### config.mk
export PLATFORM = asap7
export DESIGN_NAME = water_led_ctrl
export DESIGN_NICKNAME = d
export VERILOG_FILES = /design/src/rtl/water_led_ctrl.sv
export SDC_FILE = /design/constraint.sdc
export NUM_CORES = 1
export LEC_CHECK = 0
export BUFFER_PORTS_ARGS = -buffer_cell BUFx2_ASAP7_75t_R
export CELL_PAD_IN_SITES_DETAIL_PLACEMENT = 0
export CELL_PAD_IN_SITES_GLOBAL_PLACEMENT = 1
export CORE_MARGIN = 1.5
export CORE_UTILIZATION = 51
export CORNER = WC
export DETAILED_ROUTE_END_ITERATION = 8
export PLACE_DENSITY_LB_ADDON = 0.1
export SLEW_MARGIN = 0
export SYNTH_ARGS = -nofsm -noshare
export SYNTH_HDL_FRONTEND = slang
export SYNTH_SLANG_ARGS = --single-unit
### constraint.sdc
# times in ps, capacitances in fF
create_clock -name clk -period 725 [get_ports clk]
set_clock_uncertainty 10 [all_clocks]
set_input_delay 36.25 -clock clk [delete_from_list [all_inputs] [get_ports clk]]
set_output_delay 36.25 -clock clk [all_outputs]
set_load 5 [all_outputs]
### src/rtl/water_led_ctrl.sv
// water_led_ctrl: running-light controller for a LED_N-wide LED bar plus RGB_N RGB LEDs.
// Optional feature: define WATER_LED_TAIL_EN to add a 25%-duty trailing LED in ROTL/ROTR/BOUNCE.
module water_led_ctrl #(
    parameter int LED_N       = 8,
    parameter int RGB_N       = 4,
    parameter int STEP_CYCLES = 12_000_000,
    parameter bit ACTIVE_LOW  = 1'b0
) (
    input  logic               clk,
    input  logic               rst,
    input  logic [1:0]         mode,
    input  logic               pause,
    output logic [LED_N-1:0]   led,
    output logic [3*RGB_N-1:0] rgb,
    output logic               step
);

    localparam int                PW       = (STEP_CYCLES > 2) ? $clog2(STEP_CYCLES) : 1;
    localparam logic [PW-1:0]     PCNT_MAX = PW'(STEP_CYCLES - 1);
    localparam logic [LED_N-1:0]  LOAD_LSB = LED_N'(1);
    localparam logic [LED_N-1:0]  LOAD_MSB = {1'b1, {(LED_N-1){1'b0}}};
    localparam logic [LED_N-1:0]  ALL_ONES = '1;
    localparam logic [LED_N-1:0]  LED_POL  = ACTIVE_LOW ? '1 : '0;
    localparam logic [3*RGB_N-1:0] RGB_POL = ACTIVE_LOW ? '1 : '0;

    typedef enum logic [1:0] {
        MODE_ROTL   = 2'd0,
        MODE_ROTR   = 2'd1,
        MODE_BOUNCE = 2'd2,
        MODE_FILL   = 2'd3
    } mode_e;

    typedef enum logic {
        DIR_LEFT  = 1'b0,
        DIR_RIGHT = 1'b1
    } dir_e;

    // Colour code 1..7 for RGB LED idx when the colour index is cidx.
    function automatic logic [2:0] colour_code(input logic [2:0] cidx, input int idx);
        logic [3:0] s;
        s = {1'b0, cidx} + 4'(idx % 7);
        if (s >= 4'd7) begin
            s = s - 4'd7;
        end
        return s[2:0] + 3'd1;
    endfunction

    mode_e             w_mode;
    mode_e             r_mode_q;
    mode_e             w_mode_q_next;
    dir_e              r_dir;
    dir_e              w_dir_next;
    dir_e              w_adv_dir;
    logic [PW-1:0]     r_pcnt;
    logic [PW-1:0]     w_pcnt_next;
    logic [LED_N-1:0]  r_pat;
    logic [LED_N-1:0]  w_pat_next;
    logic [LED_N-1:0]  w_adv_pat;
    logic [LED_N-1:0]  w_load_val;
    logic [LED_N-1:0]  w_tail_mask;
    logic [2:0]        r_cidx;
    logic [2:0]        w_cidx_next;
    logic              r_step;
    logic              w_step_next;
    logic              w_reload;
    logic              w_tick;
    logic [LED_N-1:0]  r_led;
    logic [3*RGB_N-1:0] r_rgb;
    logic [3*RGB_N-1:0] w_rgb_next;
    logic [3*RGB_N-1:0] w_rgb_rst;

    assign w_mode   = mode_e'(mode);
    assign w_reload = !pause && (w_mode != r_mode_q);
    assign w_tick   = !pause && !w_reload && (r_pcnt == PCNT_MAX);

    assign w_load_val = (w_mode == MODE_ROTR) ? LOAD_MSB : LOAD_LSB;

    // One pattern step in the currently registered mode.
    always_comb begin
        w_adv_pat = r_pat;
        w_adv_dir = r_dir;
        case (r_mode_q)
            MODE_ROTL: begin
                w_adv_pat = {r_pat[LED_N-2:0], r_pat[LED_N-1]};
            end
            MODE_ROTR: begin
                w_adv_pat = {r_pat[0], r_pat[LED_N-1:1]};
            end
            MODE_BOUNCE: begin
                if (r_dir == DIR_LEFT) begin
                    w_adv_pat = r_pat << 1;
                    if (w_adv_pat[LED_N-1]) begin
                        w_adv_dir = DIR_RIGHT;
                    end
                end else begin
                    w_adv_pat = r_pat >> 1;
                    if (w_adv_pat[0]) begin
                        w_adv_dir = DIR_LEFT;
                    end
                end
            end
            default: begin
                w_adv_pat = (r_pat == ALL_ONES) ? '0 : {r_pat[LED_N-2:0], 1'b1};
            end
        endcase
    end

    // Priority below reset: pause, then mode-change reload, then tick.
    always_comb begin
        w_pcnt_next   = r_pcnt;
        w_pat_next    = r_pat;
        w_mode_q_next = r_mode_q;
        w_dir_next    = r_dir;
        w_cidx_next   = r_cidx;
        w_step_next   = 1'b0;
        if (pause) begin
            w_step_next = 1'b0;
        end else if (w_reload) begin
            w_mode_q_next = w_mode;
            w_pat_next    = w_load_val;
            w_pcnt_next   = '0;
            w_dir_next    = DIR_LEFT;
        end else if (w_tick) begin
            w_pcnt_next = '0;
            w_pat_next  = w_adv_pat;
            w_dir_next  = w_adv_dir;
            w_cidx_next = (r_cidx == 3'd6) ? 3'd0 : r_cidx + 3'd1;
            w_step_next = 1'b1;
        end else begin
            w_pcnt_next = r_pcnt + PW'(1);
        end
    end

`ifdef WATER_LED_TAIL_EN
    logic [LED_N-1:0] r_tail;
    logic [LED_N-1:0] w_tail_next;
    logic [1:0]       r_pwm;
    logic [1:0]       w_pwm_next;

    assign w_pwm_next = r_pwm + 2'd1;

    always_comb begin
        w_tail_next = r_tail;
        if (w_reload) begin
            w_tail_next = '0;
        end else if (w_tick) begin
            w_tail_next = r_pat;
        end
    end

    // The PWM counter keeps running through pause so the tail still dims.
    assign w_tail_mask = ((w_mode_q_next != MODE_FILL) && (w_pwm_next == 2'd0)) ? w_tail_next : '0;

    always_ff @(posedge clk) begin
        if (rst) begin
            r_tail <= '0;
            r_pwm  <= 2'd0;
        end else begin
            r_tail <= w_tail_next;
            r_pwm  <= w_pwm_next;
        end
    end
`else
    assign w_tail_mask = '0;
`endif

    generate
        for (genvar gi = 0; gi < RGB_N; gi++) begin : g_rgb
            assign w_rgb_next[3*gi +: 3] = colour_code(w_cidx_next, gi);
            assign w_rgb_rst[3*gi +: 3]  = colour_code(3'd0, gi);
        end
    endgenerate

    always_ff @(posedge clk) begin
        if (rst) begin
            r_pcnt   <= '0;
            r_pat    <= LOAD_LSB;
            r_mode_q <= w_mode;
            r_dir    <= DIR_LEFT;
            r_cidx   <= 3'd0;
            r_step   <= 1'b0;
            r_led    <= LOAD_LSB ^ LED_POL;
            r_rgb    <= w_rgb_rst ^ RGB_POL;
        end else begin
            r_pcnt   <= w_pcnt_next;
            r_pat    <= w_pat_next;
            r_mode_q <= w_mode_q_next;
            r_dir    <= w_dir_next;
            r_cidx   <= w_cidx_next;
            r_step   <= w_step_next;
            r_led    <= (w_pat_next | w_tail_mask) ^ LED_POL;
            r_rgb    <= w_rgb_next ^ RGB_POL;
        end
    end

    assign led  = r_led;
    assign rgb  = r_rgb;
    assign step = r_step;

endmodule
Word-level counts from Yosys, hierarchy flattened
Cells that the tools add are included.
Widths: inputs -> output; s select.
Storage, ports and cells
  word-level logic and storage cells: 72
  input port bits: 5
  register bits: 51
Operators by class
  multiplexer cells: 26
  magnitude comparators: 4
  reductions and logical operators: 13
  eq/ne operators: 8
  add/subtract/negate cells: 13
  bitwise gates (word level): 1
Operator list (number)
  $mux 24: 2
  $mux 8: 5
  $add 24x1->24 const B: 1
  $eq 24x24->1 const B: 1
  $mux 3: 8
  $pmux 8 s3: 1
  $add 3x1->3 const B: 5
  $ge 4x3->1 const B: 3
  $sub 3x3->3 const B: 4
  $add 3x2->4 const B: 2
  $eq 8x8->1 const B: 1
  $mux 1: 7
  $mux 2: 3
  $reduce_bool 2->1: 3
  $add 3x1->4 const B: 1
  $eq 2x1->1 const B: 2
  $reduce_and 2->1: 2
  $eq 3x3->1 const B: 1
  $ge 3x3->1 const B: 1
  $logic_and 1x1->1: 3
  $reduce_and 3->1: 1
  $reduce_or 3->1: 1
  $eq 2x2->1 const B: 1
  $logic_not 1->1: 2
  4 further kinds: 4

Logic depth before layout (Yosys ltp)
Gate-level depths: netlist of run 1.
  depth after elaboration: 12
  mapped depth: 8

Worst setup path after synthesis of run 1
No wires, ideal clock.
  path kind: register to register
  from: reg r_pcnt[0]
  to: reg r_rgb[3] (netlist: rgb[3])
  setup slack: 242.4 ps
  setup time: 7.9 ps
  path buffers: 2
  data arrival time: 464.6 ps
  stages on the path, launching flop included: 8
  cells stage by stage: DFFHQNx1 -> OR5x1 -> BUFx6f -> OR4x1 -> OR4x1 -> OA21x2 -> OA211x2 -> BUFx6f
Between the ends
  longest elaborated chain between the ends: 9
  elaborated cells on any way between the ends: 10
RTL lines
  start, declared: line 54  | logic [PW-1:0] r_pcnt;
  start signal, assigned: line 185  | r_pcnt <= w_pcnt_next;
  $eq 24x24->1 *: line 74  | assign w_tick = !pause && !w_reload && (r_pcnt == PCNT_MAX);
  $logic_and 1x1->1 *: line 74
  $mux 3 *: line 123  | end else if (w_tick) begin
  $mux 3 *: line 118  | end else if (w_reload) begin
  $mux 3 *: line 116  | if (pause) begin
  $add 3x1->4 *: line 41  | s = {1'b0, cidx} + 4'(idx % 7);
  $ge 4x3->1 / $sub 3x3->3 (equally long branches): line 42, 43
  $mux 3 *: line 42  | if (s >= 4'd7) begin
  $add 3x1->3 *: line 45  | return s[2:0] + 3'd1;
  end signal, assigned: line 183  | r_rgb <= w_rgb_rst ^ RGB_POL;
  end signal, assigned: line 192  | r_rgb <= w_rgb_next ^ RGB_POL;
  end, declared: line 68  | logic [3*RGB_N-1:0] r_rgb;
Mark *: on every way between the ends. The rest lies on a longest branch, timed or not.
A chain may end at the register's enable or synchronous reset.

Worst setup path in the final report of run 1
  from: reg r_pcnt[0]
  to: reg r_rgb[6] (netlist: rgb[6])
Between the ends
  longest elaborated chain between the ends: 9
  elaborated cells on any way between the ends: 10
RTL lines (line)
  $eq 24x24->1 *: 74
  $logic_and 1x1->1 *: 74
  $mux 3 *: 123
  $mux 3 *: 118
  $mux 3 *: 116
  $add 3x2->4 *: 41
  $ge 4x3->1 / $sub 3x3->3 (equally long branches): 42, 43
  $mux 3 *: 42
  $add 3x1->3 *: 45
Marked as above.

==> results of run 1 <==
-- registers in the layout, summed over array words and instances, names as in the netlist --
signal and count:
r_pcnt 24, led 8, r_mode_q 2, r_cidx 3
rgb 12, step 1, r_dir 1
-- cell families after synthesis --
family / after synthesis / share of synthesized area, %
AND/OR/NAND/NOR: 166 / 36.9
AO/OA/AOI/OAI: 54 / 15.0
XOR/XNOR: 10 / 3.83
buffers and inverters: 62 / 8.71
flip-flops: 51 / 35.6
-- area by class of cell --
cell class	instances	area, um2	share of cell area (%)
Clock buffer	7	0.685	1.53
Sequential cell	51	14.9	33.2
Tap cell	66	1.92	4.29
Inverter	37	1.62	3.61
Multi-Input combinational cell	230	23.3	52.0
Clock inverter	1	0.0729	0.163
Timing Repair Buffer	32	2.33	5.20
-- repair_timing --
action,4_1_cts,5_1_grt
hold buffers,6,0
hold endpoints to repair,4,0
gates resized for setup,0,0
-- critical path, cell delays in order (launching register included) --
cell and delay [ps]:
DFFHQNx1_ASAP7_75t_R 118, OR5x1_ASAP7_75t_R 128, NOR3x1_ASAP7_75t_R 42, AND4x1_ASAP7_75t_R 138
OR5x1_ASAP7_75t_R 73, OA211x2_ASAP7_75t_R 39
-- layout by cell type (no fill, tap or decap) --
| cell type | count |
|---|---|
| BUFx10_ASAP7_75t_R | 1 |
| OA211x2_ASAP7_75t_R | 7 |
| BUFx4f_ASAP7_75t_R | 1 |
| AO21x1_ASAP7_75t_R | 14 |
| XNOR2x2_ASAP7_75t_R | 4 |
| AND2x2_ASAP7_75t_R | 13 |
| BUFx2_ASAP7_75t_R | 37 |
| AOI21x1_ASAP7_75t_R | 2 |
| AO22x2_ASAP7_75t_R | 2 |
| NOR3x1_ASAP7_75t_R | 1 |
| OR3x1_ASAP7_75t_R | 26 |
| NAND2x1_ASAP7_75t_R | 30 |
| INVx1_ASAP7_75t_R | 37 |
| OA21x2_ASAP7_75t_R | 6 |
| OR4x1_ASAP7_75t_R | 22 |
| AND3x1_ASAP7_75t_R | 29 |
| OR2x2_ASAP7_75t_R | 14 |
| OAI21x1_ASAP7_75t_R | 7 |
| AND4x1_ASAP7_75t_R | 2 |
| NOR2x1_ASAP7_75t_R | 15 |
| AO32x1_ASAP7_75t_R | 8 |
| AND5x1_ASAP7_75t_R | 2 |
| XOR2x2_ASAP7_75t_R | 6 |
| OR5x1_ASAP7_75t_R | 10 |
| NAND3x1_ASAP7_75t_R | 2 |
| AOI211x1_ASAP7_75t_R | 1 |
| DFFHQNx1_ASAP7_75t_R | 51 |
| OA31x2_ASAP7_75t_R | 2 |
| OAI22x1_ASAP7_75t_R | 5 |
| INVx3_ASAP7_75t_R | 1 |
-- stage by stage --
step                      utilization (%)  hold WS (ps)
after CTS                            55.8          8.23
after floorplan                         -          39.0
after global placement               54.3          76.2
after global routing                 55.8          13.7
after detailed placement             54.3          76.4
final                                55.8          9.51
-- synthesized netlist by cell type, drive strengths merged, types with 4 or more instances --
| cell | instances | area share, % |
|---|---|---|
| DFFHQN | 51 | 36 |
| INV | 37 | 3.9 |
| NAND2 | 30 | 6.3 |
| AND3 | 29 | 6.1 |
| OR3 | 26 | 5.4 |
| BUF | 25 | 4.8 |
| OR4 | 22 | 5.4 |
| NOR2 | 15 | 3.1 |
| AO21 | 14 | 2.9 |
| OR2 | 14 | 2.9 |
| AND2 | 13 | 2.7 |
| OR5 | 10 | 2.8 |
| AO32 | 8 | 2.2 |
| OA211 | 7 | 2.0 |
| OAI21 | 7 | 2.0 |
| OA21 | 6 | 1.5 |
| XOR2 | 6 | 2.3 |
| OAI22 | 5 | 1.7 |
| XNOR2 | 4 | 1.5 |
-- report_power, final --
group,internal [mW],switching (mW)
combinational,0.00553,0.00783
sequential,0.0663,0.00154
clock,0.0126,0.0210
-- final timing paths --
kind | from | endpoint | slack (ps) | cells past startpoint
setup / recovery | r_pcnt[0] | rgb[6] | 148 | 5
hold / removal | rst | r_pcnt[0] | 10 | 2
setup reg to reg | r_pcnt[0] | rgb[6] | 148 | 5
hold reg to reg | r_pcnt[3] | r_pcnt[3] | 87 | 2
-- per-layer routing --
layer  share of wire [%]  vias up  track usage [%]
M2                    45     1567             15.1
M1                     -     1223                -
M4                   6.0       16             1.65
M7                     0        -                0
M3                    47      129             12.1
M5                   1.6        0             1.14
M6                     0        0                0
==> run summary, run 1 <==
The worst hold path belongs to the class input port to flop. The net count of the finished layout is 362. Synthesis inferred 51 register bits.

The initial utilization of the core area, before any placement, comes to 52.1%. No sink is reached through more buffers than the 2 on the longest clock path. Summing over every cut layer, the via total after detailed routing is 2,935. The antenna diode instance count is 0. The startpoint type of the worst setup path is a flop.

Setup repair after global routing left no endpoint under its margin. The clock period could shrink to 577 ps. A synthesized cell averages 0.122 um2. Power spread over the standard cell area amounts to 2570 nW/um2. Headroom to the max-slew limit came out at 35.0%.

The total power after layout came out at 115 uW. Measured along the x axis, the die boundary spans 12.1 um. The post-DP HPWL is 533 um, and the area of the core is 80.4 um2.

Entering global routing, the biggest net connects 28 pins. The flow ran to the end, and the final reports show no timing, DRC or antenna violations. The run gives 1730 MHz as the timing-limited maximum frequency. The routed wire length was 744 um; the count of pins over their slew limit was 0.

After synthesis the cells add up to 41.8 um2. The logs give 0 for the number of violations of the max-capacitance limit and 2,704 for the number of global-route vias before repair. The first global-routing pass estimated 1240 um of wire. The classification of the worst setup path was flop to flop.

Data arrives at the worst endpoint at 630 ps. After routing, the total negative slack on setup checks comes to 0 ps. The logs give 778 ps for the data required time of the worst path and 145 um2 for the area enclosed by the die boundary.

Across the VDD grid, the largest voltage drop is 0.945 mV. TritonCTS built the clock tree. The run gives 471 as the number of filler cells placed in the layout. The post-route non-filler standard cell count was 424. The first TritonRoute pass finished after 4 iterations. The floorplan has 33 rows. The number of instances in the synthesized netlist was 343; the M2 layer wirelength in the final routing was 335 um. 26 I/O pins were placed. The run gives 29 as the number of unique standard cell types used by synthesis. Final cell area excluding filler cells: 44.8 um2. In this run, the number of DRC markers left after iteration 0 of detailed routing was 102. The tools report the routed length on M3 as 350 um. STA classifies the critical path endpoint as a flop. The run gives 0 as the post-route antenna net violation count. Of all nets on the critical path, the largest fanout is 19. The primary flip-flop cell chosen by synthesis mapping was DFFHQNx1_ASAP7_75t_R.

The logs give 0 for the final count of negative-setup-slack endpoints and 35.6% for the share of synthesized area occupied by flip-flops and latches. In this run the number of H-tree levels came out at 2. The logs give 1 for the number of warnings reported in the yosys synthesis log and 5 for the CTS buffer count. The global router's overall resource usage came out at 6.21%. The root buffer cell chosen for the clock tree is BUFx2_ASAP7_75t_R. The post-route fraction of the period consumed by the critical path came out at 79.6%. Placed cell area: 43.6 um2.

Routability-driven placement finished with a final weighted congestion of 0.546. The routed design uses 45 um of M4 wire. The run gives 172 ps as the worst setup slack after placement. Number of buffers added for setup after CTS: 0. The count of endpoints failing hold in the final timing report is 0. The die is 12.1 um tall. At the pin with the least slew margin, the transition time is 208 ps. The count of input and output buffers was 25. From synthesis to final layout, the design area changed by 7.15%. The worst-case setup margin in the final layout was 148 ps; the mean number of vias per cell was 6.92. The post-route netlist has 26.3% of its cells at a drive strength greater than 1.

Dividing the detail-routed wire length by the instance count gives 1.75 um. The number of nets in the synthesized netlist is 348. For this run, design rule violations remaining after detail routing come to 0. The fraction of registers with async set/reset is 0%. The analysis attributes to cell leakage a power of 565 nW. Global routing finished with a remaining overflow of 0. Total clock sinks: 51.

Clock-pin slew was measured on the worst setup and hold paths at 75 ps. Counting tap cells, the placed design contains a total of 410 instances. The worst-skew pair later-pin latency was 88 ps.
No activity file was read; power rests on OpenSTA's default activity.
==> run 2, diff against run 1 <==
- CORE_UTILIZATION: 51 -> 47
- clock period: 725 -> 600 ps (I/O delays scaled with it)
==> run summary, run 2 (synthesis results as in run 1) <==
The run finished with clean final reports. The die covers 155 um2. The tools report the data required time of the worst path as 653 ps.

The die is 12.4 um tall. Startpoint of the lowest-slack register-to-register path: r_pcnt[0]. Across every metal layer, demand over resource in global routing totals 6.08%. After detailed routing, the total wire length is 745 um. For this run, the detailed router's first-pass iteration total came to 3. The CTS buffer count was 5; the number of flip-flops in the largest register was 24. The detailed router put a total of 337 um of wire on M2. The worst setup path endpoint is r_pcnt[21].

TritonCTS built the clock tree. Final-layout setup total negative slack: 0 ps. The area growth from synthesis to layout is 8.09%. The tools report the total I/O pin count as 26. The share of total power in sequential cells is 61.0%, and the post-DP HPWL is 559 um. Number of global-route vias before repair: 2,686. The leading cell type in the layout, fill and taps excluded was DFFHQNx1_ASAP7_75t_R.

The global-route wire length before repair came out at 1240 um. Per report_power, the clock group accounts for 25.7% of the total. The tools report the count of endpoints failing hold in the final timing report as 0. Along the worst path, the maximum fanout reaches 8.

In this run the worst setup path begins at r_pcnt[0]. For the final count of negative-setup-slack endpoints, the log shows 0. Ranked by flip-flop count, first place goes to r_pcnt.

Across the VDD grid, the largest voltage drop is 1.09 mV. The worst register-to-register path ends at r_pcnt[21]. The average wire length per cell after detail routing is 1.72 um, and the leakage power of the design is 571 nW. The number of antenna diodes in the final layout is 0.

The share of total power dissipated in combinational logic is 13.3%. Buffers placed on the I/O ports in this run total 25. Clock-pin slew was measured on the worst setup and hold paths at 71 ps. For the worst-skew pair, the clock arrives at the later sink with an insertion delay of 86 ps. The share of final-layout standard cells stronger than drive strength 1 was 27.7%; the buffer depth of the longest clock path was 2. After detailed routing, the M4 layer carries 45 um of wire. CTS built an H-tree with a depth of 2. The worst-case register-to-register setup slack came out at 75 ps.

Wire segments on M3 add up to 345 um in the final route. The timing-limited maximum frequency is 1900 MHz, and the post-route fraction of the period consumed by the critical path is 87.5%. The aggregate global routing overflow was 0. The startpoint type of the worst setup path is a flop. The tools report the total of cells resized after clock tree synthesis as 0. The floorplan has 34 rows. The power density over cell area came out at 2940 nW/um2.

The number of violations of the max-capacitance limit is 0. Data on the critical path arrives at its endpoint at 578 ps. Routability-driven placement finished with a final weighted congestion of 0.537. The critical path in this run is classified as flop to flop.

The internal portion of the total power is 96.3 uW. The core region is 86.3 um2. Of the total power, the share spent switching nets is 27.2%.

For the total power after layout, the log shows 133 uW. Summing over every cut layer, the via total after detailed routing is 2,993. In this run the remaining antenna-violating nets after routing total 0. Entering global routing, the biggest net connects 28 pins.

The tools report the root buffer selected by CTS as BUFx2_ASAP7_75t_R. Counting every sink on the clock net gives 51. For the pin with the worst max-slew slack, the measured transition is 170 ps. The net count of the finished layout is 369.

Setup repair after global routing left no endpoint under its margin. The relative max-transition margin was 46.7%; the number of filler cells placed in the layout was 473. The worst setup path is captured at a flop. In this run, the number of DRC markers left after iteration 0 of detailed routing was 163. The initial utilization of the core area, before any placement, comes to 48.5%.

The run gives 36.2 uW as the total net switching power. The min-delay analysis places its worst path in the category input port to flop. After layout, the minimum clock period comes to 525 ps. The count of pins over their slew limit was 0; the worst reg2reg path depth was 6. After clock tree synthesis, the setup repair step added 0 buffers. The mean number of vias per cell came out at 6.91. Leaving out fill and tap cells, the most frequent cells in the layout are DFFHQNx1_ASAP7_75t_R, BUFx2_ASAP7_75t_R, INVx1_ASAP7_75t_R. The die is 12.4 um wide. For the number of remaining DRC errors, the log shows 0.
==> run 2: through the flow <==
step           util, %  std cells  instance area, um2  hold slack [ps]  setup WS, ps
5_1_grt           52.4        433                45.2             1.45          62.6
3_5_place_dp      51.2        419                44.2             70.0          91.2
3_3_place_gp      51.2        419                44.2             69.9          98.0
2_1_floorplan        -        343                41.8             32.7           117
4_1_cts           52.4        433                45.2             1.85          76.8
6_report          52.4        433                45.2             10.5          74.7
==> run 2: final cells by class <==
class / instances / area (um2) / share of cell area [%]
clock inverters: 2 / 0.146 / 0.322
multi-input cells: 230 / 23.3 / 51.6
repair buffers: 39 / 2.84 / 6.29
inverters: 37 / 1.62 / 3.58
clock buffers: 6 / 0.437 / 0.967
flip-flops and latches: 51 / 14.9 / 32.9
well taps: 68 / 1.98 / 4.39
==> run 2: how the worst min path moves through the flow <==
stage          startpoint     endpoint  cells after the start
2_1_floorplan     mode[0]  r_mode_q[0]                      1
3_5_place_dp      mode[0]  r_mode_q[0]                      2
3_3_place_gp      mode[0]  r_mode_q[0]                      2
6_report              rst    r_pcnt[0]                      2
4_1_cts               rst    r_cidx[0]                      2
5_1_grt               rst    r_cidx[0]                      2
==> run 2: worst max-delay path, cell delays in order (launching register included) <==
cell,delay [ps]
DFFHQNx1_ASAP7_75t_R,113
OR5x1_ASAP7_75t_R,93
BUFx2_ASAP7_75t_R,55
OR3x1_ASAP7_75t_R,66
OR4x1_ASAP7_75t_R,78
XOR2x2_ASAP7_75t_R,57
AND2x2_ASAP7_75t_R,28
==> run 2: metal layers <==
layer | part of all wire [%] | vias to the layer above | GRT usage [%]
M2 | 45 | 1597 | 14.8
M7 | 0 | - | 0
M1 | - | 1237 | -
M5 | 2.1 | 0 | 1.59
M4 | 6.0 | 16 | 1.49
M6 | 0 | 0 | 0
M3 | 46 | 143 | 11.6
==> run 2: power groups by stage <==
| stage | logic [mW] | registers, mW | clock network (mW) |
|---|---|---|---|
| floorplan | 0.0150 | 0.0842 | 0 |
| global placement | 0.0173 | 0.0845 | 0 |
| detailed placement | 0.0173 | 0.0845 | 0 |
| CTS | 0.0178 | 0.0812 | 0.0350 |
| global route | 0.0187 | 0.0813 | 0.0371 |
| finish | 0.0178 | 0.0812 | 0.0342 |
==> run 2: repair_timing <==
| item | 4_1_cts | 5_1_grt |
|---|---|---|
| setup endpoints to repair | 0 | 0 |
| endpoints found under the hold margin | 6 | 0 |
| hold buffers | 6 | 0 |
==> run 3, diff against run 2 <==
- CORE_UTILIZATION: 47 -> 49
- CTS_BUF_LIST: unset -> BUFx4_ASAP7_75t_R BUFx8_ASAP7_75t_R
==> run summary, run 3 (synthesis results as in run 1) <==
The flow ran to the end, and the final reports show no timing, DRC or antenna violations. The register with the most flip-flops was r_pcnt. The worst register-to-register path begins at r_pcnt[0]. The average wire length per cell after detail routing came out at 1.74 um. The worst hold path terminates at r_cidx[0].

The total of cells resized after clock tree synthesis was 0; the post-DP HPWL was 547 um. Timing-limited maximum frequency: 1940 MHz. The kind of cell adding the most delay to the critical path was simple AND/OR/NAND/NOR gates. The number of H-tree levels is 2, and the global-route wire length before repair is 1220 um.

The M3 track demand over resource in global routing was 11.5%; the global routing usage on M2 was 15.0%. Summing all flip-flop and latch instances after layout gives 14.9 um2. The mean number of vias per cell works out to 7.05.

The number of buffers added for setup after CTS was 0; the total clock sinks was 51. The number of remaining DRC errors was 0. The area of the multi-input gates was 23.3 um2. The run gives 331 um as the M2 layer wirelength in the final routing. After floorplanning, the core was sized to cover 81.8 um2. Post-route antenna net violation count: 0. Global routing consumed, over all layers together, 6.03% of the routing resources.

Summed over all failing endpoints, the final setup total negative slack is 0 ps. STA puts the critical path data arrival time at 571 ps. The buffer depth of the longest clock path was 2.

At the end of routability-driven placement, the weighted congestion stood at 0.543. Walking the worst path, the cells encountered are OR5x1 > BUFx2 > OR3x1 > OR4x1 > XOR2x2 > AND2x2. For this run, the post-layout net count is 369.

In the final layout, the share of cells above drive strength 1 is 27.7%. After floorplanning, the core was divided into 33 placement rows. The run gives 150 um2 as the area enclosed by the die boundary. Across the run, the number of max-cap violations was 0. TritonCTS built the clock tree. Buffers inserted during clock tree synthesis total 5. The pin count of the biggest net entering global routing came out at 28.

Class of the tightest hold or removal check: input port to flop. Clock-pin slew was measured on the worst setup and hold paths at 44 ps. For the worst setup path, the data required time is 655 ps. For the starting density of the core, the log shows 51.1%. The stage delay of the slowest cell on the critical path was 106 ps. The root buffer cell chosen for the clock tree is BUFx4_ASAP7_75t_R. Headroom to the max-slew limit came out at 48.6%. For the pin with the worst max-slew slack, the measured transition is 164 ps. For the maximum ir drop on the vdd rail, the log shows 0.915 mV. The routed length on M3 is 354 um, and the count of input and output buffers is 25. The hold slack is 14.1 ps, and the count of endpoints failing hold in the final timing report is 0. The worst hold path passes through 2 cells.

The tools report the antenna diode instance count as 0. Setup repair after global routing left no endpoint under its margin. The signed area change from the synthesized netlist to the final layout is 8.50%. The tools report the number of global-route vias before repair as 2,630. The worst-case register-to-register setup slack is 85 ps, and the horizontal extent of the die is 12.2 um.

The run gives 0 as the final count of negative-setup-slack endpoints. Largest fanout on the critical path: 8. The tools report the category of the worst setup path capture point as a flop.

The count of hold-fix buffers inserted at cts was 5. Power spread over the standard cell area amounts to 3110 nW/um2. Leakage power of the design: 576 nW. The library cells used most frequently in the layout, excluding fill and tap cells, are DFFHQNx1_ASAP7_75t_R, BUFx2_ASAP7_75t_R, INVx1_ASAP7_75t_R. The logs give 0 for the count of pins over their slew limit and 3,039 for the overall via count from detail_route. In this run the count of I/O pins placed on the die edge is 26. After layout, the minimum clock period comes to 515 ps. Clock latency on the worst-skew pair, taken at its later pin, is 85 ps. The pre-antenna-repair detailed-routing pass consisted of 3 iterations. Post-route fraction of the period consumed by the critical path: 85.9%.

The worst reg2reg path depth is 6. Leading cell type in the layout, fill and taps excluded: DFFHQNx1_ASAP7_75t_R. After global routing the overflow that remains totals 0. The tools report the number of DRC markers after the initial detailed-route iteration as 75. The global routing usage on M4 came out at 1.60%. The tools report the total M4 wirelength after detailed routing as 55 um. The register with the most flip-flops in the layout has 24 of them. In this run the critical register-to-register path is captured at r_pcnt[21].

Startpoint type of the worst setup path: a flop. The number of filler cells placed in the layout was 468. The setup path with the least slack is of type flop to flop. Worst path buffer plus inverter count: 1. The worst hold path begins at rst. The cell with the biggest individual delay on the critical path is DFFHQNx1_ASAP7_75t_R. For the routed wire length, the log shows 752 um.

The die is 12.2 um tall. M2 is the most crowded layer.
run 3: through the flow:
stage	worst slack (ps)	instance area, um2	std cells	utilization, %	total power, mW
after floorplan	117	41.8	343	-	0.0993
after global placement	98.1	44.1	417	54.0	0.102
after detailed placement	91.5	44.1	417	54.0	0.102
after CTS	87.1	45.3	430	55.4	0.142
after global routing	69.2	45.4	431	55.5	0.145
final	84.7	45.4	431	55.5	0.141
run 3: area by class of cell:
cell class | count | area share, %
Tap cell | 66 | 4.24
Sequential cell | 51 | 32.8
Multi-Input combinational cell | 230 | 51.4
Inverter | 37 | 3.57
Timing Repair Buffer | 39 | 6.26
Clock inverter | 2 | 0.289
Clock buffer | 6 | 1.51
run 3: worst reg2reg max path: cells and delay by family, from the launching register on:
| kind | cells | stage delay [ps] |
|---|---|---|
| flops | 1 | 106 |
| buf+inv | 1 | 56 |
| simple gates | 4 | 268 |
| xor+xnor | 1 | 57 |
run 3: worst max path at each step:
stage | start | end | slack, ps | cells after the start
after floorplan | r_pcnt[0] | rgb[3] | 117 | 7
after global routing | r_pcnt[0] | r_pcnt[21] | 69 | 6
after global placement | r_pcnt[0] | r_pcnt[21] | 98 | 6
after CTS | r_pcnt[0] | r_pcnt[21] | 87 | 6
final | r_pcnt[0] | r_pcnt[21] | 85 | 6
after detailed placement | r_pcnt[0] | r_pcnt[21] | 92 | 6
run 3: power by group:
part	internal (mW)	switching, mW
clock	0.0172	0.0252
combinational	0.00696	0.0103
sequential	0.0799	0.000986
total	0.104	0.0365
run 3: metal layers:
metal,vias to the layer above,share of wire [%]
M7,-,0
M6,0,0
M5,0,1.5
M4,18,7.3
M3,137,47
M2,1647,44
M1,1237,-
